**src/rtl/flight_frame_builder_if.sv**
```systemverilog
// Bus bundle for flight_frame_builder: frame trigger, sensor snapshots, MSRP read port
// and readout port. slave = builder side, master = environment side.
interface flight_frame_builder_if #(
    parameter int DW        = 16,
    parameter int I2C_WORDS = 10,
    parameter int GPS_WORDS = 14,
    parameter int MSRP_AW   = 8,
    parameter int RAM_AW    = 7
);
    logic                    frame;
    logic [3:0]              frame_cnt;
    logic [I2C_WORDS*DW-1:0] i2c_data;
    logic [GPS_WORDS*DW-1:0] gps_data;
    logic [MSRP_AW-1:0]      rd_msrp;
    logic [DW-1:0]           msrp_data;
    logic [31:0]             serial_number;
    logic [RAM_AW-1:0]       rd_addr;
    logic [DW-1:0]           rd_data;
    logic                    busy;
    logic                    frame_done;
    logic                    overrun;

    modport slave (
        input  frame, frame_cnt, i2c_data, gps_data, msrp_data, serial_number, rd_addr,
        output rd_msrp, rd_data, busy, frame_done, overrun
    );
    modport master (
        output frame, frame_cnt, i2c_data, gps_data, msrp_data, serial_number, rd_addr,
        input  rd_msrp, rd_data, busy, frame_done, overrun
    );
endinterface

```
**src/rtl/flight_frame_builder.sv**
```systemverilog
// Telemetry frame builder writing into a ping-pong RAM; readout always sees the last committed bank.
// Optional macro FRAME_CRC_EN appends a CRC-16/CCITT-FALSE word after the serial number.
module flight_frame_builder #(
    parameter int            DW         = 16,
    parameter int            I2C_WORDS  = 10,
    parameter int            GPS_WORDS  = 14,
    parameter int            MSRP_WORDS = 64,
    parameter int            MSRP_AW    = 8,
    parameter int            MSRP_LAT   = 2,
    parameter int            PAD_WORDS  = 4,
    parameter int            RAM_AW     = 7,
    parameter logic [DW-1:0] HEADER     = DW'(16'hFF7F)
) (
    input logic clock,
    input logic reset,
    flight_frame_builder_if.slave bus
);
`ifdef FRAME_CRC_EN
    localparam int CRC_WORDS = 1;
`else
    localparam int CRC_WORDS = 0;
`endif
    localparam int FRAME_LEN = 2 + I2C_WORDS + GPS_WORDS + MSRP_WORDS + PAD_WORDS + 2 + CRC_WORDS;
    localparam int WC_W = $clog2(I2C_WORDS + GPS_WORDS + MSRP_WORDS + MSRP_LAT + PAD_WORDS + 1);
    localparam logic [RAM_AW:0] LEN_CMP = (RAM_AW+1)'(FRAME_LEN);

    typedef enum logic [3:0] {
        S_IDLE, S_HDR, S_CNT, S_I2C, S_GPS, S_MSRP, S_PAD, S_SER_HI, S_SER_LO,
`ifdef FRAME_CRC_EN
        S_CRC,
`endif
        S_DONE
    } state_t;

    state_t                  state_q, state_d;
    logic                    frame_q, frame_d;
    logic [WC_W-1:0]         wc_q, wc_d;
    logic [RAM_AW-1:0]       wr_addr_q, wr_addr_d;
    logic                    wr_bank_q, wr_bank_d, rd_bank_q, rd_bank_d;
    logic [DW-1:0]           cnt_q, cnt_d;
    logic [I2C_WORDS*DW-1:0] i2c_q, i2c_d;
    logic [GPS_WORDS*DW-1:0] gps_q, gps_d;
    logic [MSRP_AW-1:0]      rd_msrp_q, rd_msrp_d;
    logic [DW-1:0]           rd_data_q, rd_data_d;
    logic                    busy_q, busy_d, frame_done_q, frame_done_d, overrun_q, overrun_d;
    logic                    start, we;
    logic [DW-1:0]           wdata;
    logic [31:0]             msrp_base;
    logic [DW-1:0]           ram [0:2**(RAM_AW+1)-1];
`ifdef FRAME_CRC_EN
    logic [15:0]             crc_q, crc_d;

    function automatic logic [15:0] crc_step(input logic [15:0] c, input logic [DW-1:0] w);
        logic [15:0] r;
        r = c;
        for (int i = DW-1; i >= 0; i--)
            r = {r[14:0], 1'b0} ^ ((r[15] ^ w[i]) ? 16'h1021 : 16'h0000);
        return r;
    endfunction
`endif

    assign start     = bus.frame & ~frame_q;
    assign msrp_base = 32'(bus.frame_cnt[3:2]) * 32'(MSRP_WORDS);

    always_comb begin
        state_d      = state_q;
        frame_d      = bus.frame;
        wc_d         = wc_q;
        wr_addr_d    = wr_addr_q;
        wr_bank_d    = wr_bank_q;
        rd_bank_d    = rd_bank_q;
        cnt_d        = cnt_q;
        i2c_d        = i2c_q;
        gps_d        = gps_q;
        rd_msrp_d    = rd_msrp_q;
        busy_d       = busy_q;
        frame_done_d = 1'b0;
        overrun_d    = start && (state_q != S_IDLE);
        we           = 1'b0;
        wdata        = '0;
`ifdef FRAME_CRC_EN
        crc_d        = crc_q;
`endif
        case (state_q)
            S_IDLE: if (start) begin
                i2c_d     = bus.i2c_data;
                gps_d     = bus.gps_data;
                rd_msrp_d = msrp_base[MSRP_AW-1:0];
                wr_addr_d = '0;
                busy_d    = 1'b1;
                state_d   = S_HDR;
`ifdef FRAME_CRC_EN
                crc_d     = 16'hFFFF;
`endif
            end
            S_HDR: begin
                we = 1'b1; wdata = HEADER; state_d = S_CNT;
            end
            S_CNT: begin
                we = 1'b1; wdata = cnt_q; cnt_d = cnt_q + 1'b1;
                wc_d = '0; state_d = S_I2C;
            end
            S_I2C: begin
                we = 1'b1; wdata = i2c_q[DW-1:0]; i2c_d = i2c_q >> DW;
                if (wc_q == WC_W'(I2C_WORDS-1)) begin wc_d = '0; state_d = S_GPS; end
                else wc_d = wc_q + 1'b1;
            end
            S_GPS: begin
                we = 1'b1; wdata = gps_q[DW-1:0]; gps_d = gps_q >> DW;
                if (wc_q == WC_W'(GPS_WORDS-1)) begin wc_d = '0; state_d = S_MSRP; end
                else wc_d = wc_q + 1'b1;
            end
            S_MSRP: begin
                // address issue leads the write stream by the RAM latency
                if (wc_q < WC_W'(MSRP_WORDS)) rd_msrp_d = rd_msrp_q + 1'b1;
                if (wc_q >= WC_W'(MSRP_LAT)) begin we = 1'b1; wdata = bus.msrp_data; end
                if (wc_q == WC_W'(MSRP_WORDS+MSRP_LAT-1)) begin wc_d = '0; state_d = S_PAD; end
                else wc_d = wc_q + 1'b1;
            end
            S_PAD: begin
                we = 1'b1;
                if (wc_q == WC_W'(PAD_WORDS-1)) begin wc_d = '0; state_d = S_SER_HI; end
                else wc_d = wc_q + 1'b1;
            end
            S_SER_HI: begin
                we = 1'b1; wdata = DW'(bus.serial_number[31:16]); state_d = S_SER_LO;
            end
            S_SER_LO: begin
                we = 1'b1; wdata = DW'(bus.serial_number[15:0]);
`ifdef FRAME_CRC_EN
                state_d = S_CRC;
`else
                state_d = S_DONE;
`endif
            end
`ifdef FRAME_CRC_EN
            S_CRC: begin
                we = 1'b1; wdata = DW'(crc_q); state_d = S_DONE;
            end
`endif
            S_DONE: begin
                rd_bank_d    = wr_bank_q;
                wr_bank_d    = ~wr_bank_q;
                frame_done_d = 1'b1;
                busy_d       = 1'b0;
                state_d      = S_IDLE;
            end
            default: state_d = S_IDLE;
        endcase
        if (we) wr_addr_d = wr_addr_q + 1'b1;
`ifdef FRAME_CRC_EN
        if (we && state_q != S_CRC) crc_d = crc_step(crc_q, wdata);
`endif
        rd_data_d = '0;
        if ({1'b0, bus.rd_addr} < LEN_CMP) rd_data_d = ram[{rd_bank_q, bus.rd_addr}];
    end

    always_ff @(posedge clock) begin
        if (we) ram[{wr_bank_q, wr_addr_q}] <= wdata;
    end

    always_ff @(posedge clock or negedge reset) begin
        if (!reset) begin
            state_q      <= S_IDLE;
            frame_q      <= 1'b0;
            wc_q         <= '0;
            wr_addr_q    <= '0;
            wr_bank_q    <= 1'b0;
            rd_bank_q    <= 1'b0;
            cnt_q        <= '0;
            i2c_q        <= '0;
            gps_q        <= '0;
            rd_msrp_q    <= '0;
            rd_data_q    <= '0;
            busy_q       <= 1'b0;
            frame_done_q <= 1'b0;
            overrun_q    <= 1'b0;
`ifdef FRAME_CRC_EN
            crc_q        <= 16'hFFFF;
`endif
        end else begin
            state_q      <= state_d;
            frame_q      <= frame_d;
            wc_q         <= wc_d;
            wr_addr_q    <= wr_addr_d;
            wr_bank_q    <= wr_bank_d;
            rd_bank_q    <= rd_bank_d;
            cnt_q        <= cnt_d;
            i2c_q        <= i2c_d;
            gps_q        <= gps_d;
            rd_msrp_q    <= rd_msrp_d;
            rd_data_q    <= rd_data_d;
            busy_q       <= busy_d;
            frame_done_q <= frame_done_d;
            overrun_q    <= overrun_d;
`ifdef FRAME_CRC_EN
            crc_q        <= crc_d;
`endif
        end
    end

    assign bus.rd_msrp    = rd_msrp_q;
    assign bus.rd_data    = rd_data_q;
    assign bus.busy       = busy_q;
    assign bus.frame_done = frame_done_q;
    assign bus.overrun    = overrun_q;
endmodule
```
**src/flat_wrapper.sv**
```systemverilog
// flat-port wrapper written by rule: the top's interface ports become plain ports
module flight_frame_builder_flat 
#(
    parameter int            DW         = 16,
    parameter int            I2C_WORDS  = 10,
    parameter int            GPS_WORDS  = 14,
    parameter int            MSRP_WORDS = 64,
    parameter int            MSRP_AW    = 8,
    parameter int            MSRP_LAT   = 2,
    parameter int            PAD_WORDS  = 4,
    parameter int            RAM_AW     = 7,
    parameter logic [DW-1:0] HEADER     = DW'(16'hFF7F)
)
  (clock, reset, bus_frame, bus_frame_cnt, bus_i2c_data, bus_gps_data, bus_msrp_data, bus_serial_number, bus_rd_addr, bus_rd_msrp, bus_rd_data, bus_busy, bus_frame_done, bus_overrun);
  flight_frame_builder_if #(.DW(DW), .I2C_WORDS(I2C_WORDS), .GPS_WORDS(GPS_WORDS), .MSRP_AW(MSRP_AW), .RAM_AW(RAM_AW)) bus_i ();
  input logic clock;
  input logic reset;
  input wire logic [$bits(bus_i.frame)-1:0] bus_frame;
  input wire logic [$bits(bus_i.frame_cnt)-1:0] bus_frame_cnt;
  input wire logic [$bits(bus_i.i2c_data)-1:0] bus_i2c_data;
  input wire logic [$bits(bus_i.gps_data)-1:0] bus_gps_data;
  input wire logic [$bits(bus_i.msrp_data)-1:0] bus_msrp_data;
  input wire logic [$bits(bus_i.serial_number)-1:0] bus_serial_number;
  input wire logic [$bits(bus_i.rd_addr)-1:0] bus_rd_addr;
  output wire logic [$bits(bus_i.rd_msrp)-1:0] bus_rd_msrp;
  output wire logic [$bits(bus_i.rd_data)-1:0] bus_rd_data;
  output wire logic [$bits(bus_i.busy)-1:0] bus_busy;
  output wire logic [$bits(bus_i.frame_done)-1:0] bus_frame_done;
  output wire logic [$bits(bus_i.overrun)-1:0] bus_overrun;
  assign bus_i.frame = bus_frame;
  assign bus_i.frame_cnt = bus_frame_cnt;
  assign bus_i.i2c_data = bus_i2c_data;
  assign bus_i.gps_data = bus_gps_data;
  assign bus_i.msrp_data = bus_msrp_data;
  assign bus_i.serial_number = bus_serial_number;
  assign bus_i.rd_addr = bus_rd_addr;
  assign bus_rd_msrp = bus_i.rd_msrp;
  assign bus_rd_data = bus_i.rd_data;
  assign bus_busy = bus_i.busy;
  assign bus_frame_done = bus_i.frame_done;
  assign bus_overrun = bus_i.overrun;
  flight_frame_builder #(.DW(DW), .I2C_WORDS(I2C_WORDS), .GPS_WORDS(GPS_WORDS), .MSRP_WORDS(MSRP_WORDS), .MSRP_AW(MSRP_AW), .MSRP_LAT(MSRP_LAT), .PAD_WORDS(PAD_WORDS), .RAM_AW(RAM_AW), .HEADER(HEADER)) u_core (.clock(clock), .reset(reset), .bus(bus_i));
endmodule
```
**config.mk**
```make
export PLATFORM = asap7
export DESIGN_NAME = flight_frame_builder_flat
export DESIGN_NICKNAME = d
export VERILOG_FILES = /design/src/rtl/flight_frame_builder_if.sv /design/src/rtl/flight_frame_builder.sv /design/src/flat_wrapper.sv
export SDC_FILE = /design/constraint.sdc
export NUM_CORES = 2
export LEC_CHECK = 0
export BUFFER_PORTS_ARGS = -buffer_cell BUFx2_ASAP7_75t_R
export CORE_MARGIN = 2
export CORE_UTILIZATION = 56
export CORNER = TC
export DETAILED_ROUTE_END_ITERATION = 12
export GPL_TIMING_DRIVEN = 0
export PLACE_DENSITY = 0.78
export SYNTH_ARGS = -nofsm -noshare
export SYNTH_HDL_FRONTEND = slang
export SYNTH_SLANG_ARGS = --single-unit
```
**constraint.sdc**
```tcl
# times in ps, capacitances in fF
create_clock -name clock -period 410 [get_ports clock]
set_clock_uncertainty 15 [all_clocks]
set_input_delay 20.5 -clock clock [delete_from_list [all_inputs] [get_ports clock]]
set_output_delay 20.5 -clock clock [all_outputs]
set_load 2 [all_outputs]
```
==> metrics.txt <==
GP Congestion 0.9142; Seq/Total Area, Yosys 0.4363; Primary FF master, synth DFFHQNx1; XOR/XNOR share of the synthesized area 0.001182; first-pass GRT wire length 186800 um; Die H 70.04 um; DIE AREA 4906 sq um; wl on M2 27850 um; Worst Setup Start Kind primary input; M4 track utilization from global routing 0.3404; failing checks negative setup slack; initial drt markers 11540; final setup fails 3454; Synth area leader DFFHQNx1; die width 70.04 um; Setup WS pre-CTS -209.3 ps; Peak VDD IR 12.28 mV; WP data required 517 ps; number of global-route vias before repair 195800; syn_area_per_cell 0.1315 sq um; worst-case clock buffer depth 4; fin nets 23390; CTS tree done; Layout area overhead 19.04%; Post-Synthesis Cells 18580; kind of critical path primary input to flop; Remaining Overflow, GRT 0; Worst Tran Pin Value 300.4 ps; Fill cells 19140; Adder-Cell Fraction of Synth Area 0; crit end category flop; Final Hold Viols 0; fin area 2908 sq um; Clk Tree Root Cell BUFx16f; CP Data Arrival Time 626 ps; largest net degree at the start of global routing 100; Yosys reg bits 3520; power density over cell area 17510 nW/um^2; H-tree Lvls 4; area of the mapped netlist 2443 sq um; Multi-input gate area 1173 sq um; M3 routed WL 54510 um; leak pwr 2.820 uW; Max Fclk 1.925 GHz; crit share post-route 1.267; M2 usage 0.5284; antenna diode count 0; unrepaired setup endpoints after global routing yes; DRT antenna net count 0; complex-gate fraction of the synthesized area 0.3055; largest family of logic cells by synthesized area compound AO/OA/AOI/OAI gates; Post-route DRC 0; storage element area 1066 sq um; IO Count 473; max-cap viol count 0; gr usage total 0.3549; Ys Warns 1; WL/cell 6.562 um; M4 WL 38950 um; clk slew on worst S/H paths 17 ps; GRT M3 Usage 0.5427; Slew headroom 0.06114; Pins Over Slew Limit 0; routed vias 264900; distinct cell type count after synthesis 47; Num Clock Sinks 3520; post-synthesis simple-gate area fraction 0.1716; Buffers on Ports 466; top cells by area, synth DFFHQNx1 (37%), OA21x2 (13%), NAND2x1 (13%); Non-Filler Instances 23840; placed cell areas 2520 sq um; minimum clock period 519.4 ps; dpl hpwl 94010 um; Placed Cells 20230; worst min path class primary input to flop; Num CTS Buffers 190; busiest grt layer M3; asr flop ratio synth 0.1273; status finished, violations left; final worst setup slack -109.4 ps; detailed-route vias per instance 11.11; Total Wirelength 156400 um; Synth top area share 0.3667; core area 4347 sq um; share of cells above drive strength 1 0.4907; Clock Latency Late Sink 153 ps; site row count 244; First-pass DRT Iterations 9; Worst Path Max Fanout 10; initial core utilization 0.5619; Tot Pwr 50920 uW
[layout make-up]
type / instances / share of cell area
Multi-Input combinational cell: 11840 / 0.4034
Clock buffer: 303 / 0.03509
Tie cell: 448 / 0.006739
Inverter: 1326 / 0.02000
Timing Repair Buffer: 3725 / 0.09726
Buffer: 1897 / 0.06164
Tap cell: 734 / 0.007361
Clock inverter: 47 / 0.002011
Sequential cell: 3520 / 0.3665
[where the power goes]
group          total (uW)  internal, uW  switching [uW]
clock                9690          5580            4110
sequential          18300         16000            2300
combinational       22900          9440           13500
[layer usage]
metal	share of wire	vias up
M2	0.18	125600
M3	0.35	44940
M4	0.25	17150
M1	-	71260
M5	0.16	4990
M7	0.015	-
M6	0.050	987
[timing repair]
action | in CTS | in global routing
setup buffers | 77 | 115
cloned | 26 | 39
endpoints found under the hold margin | 2541 | 1
pin swaps | 32 | 31
endpoints found under the setup margin | 3384 | 3484
hold buffers | 2999 | 1
[synth_stat cells, types with 2 or more instances]
library cell	n
AO221x1	39
OR4x1	217
AOI22x1	6
NOR2x1	122
BUFx2	1465
NAND2x1	3506
OA211x2	1420
AND5x1	5
OAI21x1	54
AO211x2	2
OR3x1	184
AND4x1	37
AND2x2	302
AOI21x1	305
OA21x2	3180
BUFx6f	73
BUFx3	327
INVx2	2
AO22x1	6
BUFx4f	32
INVx1	1323
DFFASRHQNx1	448
AOI221x1	4
OAI22x1	26
XNOR2x2	6
OR5x1	17
BUFx12f	3
OA222x2	2
AND2x4	3
AO32x1	174
OA33x2	57
AO33x2	33
AO21x1	1670
NAND2x2	23
XOR2x2	12
OR2x2	156
AND3x1	90
DFFHQNx1	3072
AOI211x1	123
OR3x2	49
[state kept, by name (all words and copies together) (netlist names), 4 cells and up]
register            count
u_core.ram           3072
u_core.gps_q          224
u_core.i2c_q          160
u_core.bus.rd_data     16
u_core.cnt_q           16
u_core.bus.rd_msrp      8
u_core.wc_q             7
u_core.wr_addr_q        7
u_core.state_q          4
[critical path: stages]
cell and delay (ps):
BUFx6f 17, BUFx4f 40, BUFx2 53, BUFx2 76
BUFx2 87, OA211x2 67, OR4x1 50, AO32x1 57
AND3x1 37, OR3x1 49
[worst paths after layout]
check | startpoint | to | slack (ps) | depth (start not counted)
hold reg to reg | u_core.ram[40][14] | u_core.ram[40][14] | 38 | 1
setup / recovery | bus_rd_addr[0] | u_core.bus.rd_data[4] | -109 | 10
max in group asynchronous | reset | u_core.gps_q[175] | 30 | 13
setup reg to reg | u_core.state_q[3] | u_core.ram[190][7] | -84 | 11
hold / removal | bus_msrp_data[5] | u_core.ram[220][5] | 14 | 8
min in group asynchronous | reset | u_core.cnt_q[14] | 32 | 11
[stage by stage]
step	hold slack, ps	utilization	setup TNS, ps
after global placement	12.83	0.5791	-452447
after floorplan	-15.66	-	0
after CTS	0.07810	0.6623	-84243
after detailed placement	13.86	0.5796	-246145
after global routing	10.07	0.6688	-121553
final	13.91	0.6688	-161327
[cells by family after synthesis]
family                 Yosys count
AO/OA/AOI/OAI                 7103
AND/OR/NAND/NOR               4714
flip-flops                    3520
buffers and inverters         3226
XOR/XNOR                        18
other                            1
[cell usage in the layout (no fill, tap or decap), drive strengths merged, types with 4 or more instances in the layout]
master,instances
AOI221,4
NOR2,122
AND2,305
CKINVDC,6
XNOR2,6
AO21,1670
OAI22,26
AO33,33
OA21,3180
OA211,1420
INV,1367
XOR2,12
AO22,6
OR2,156
OR5,17
NAND2,3532
AO221,39
AO32,174
AOI22,6
AOI21,305
DFFHQN,3072
TIEHI,448
BUF,5925
AND3,90
AND5,6
AND4,38
AOI211,123
OAI21,54
OR4,217
OA33,57
DFFASRHQN,448
OR3,233
(Power assumes the default switching activity.)
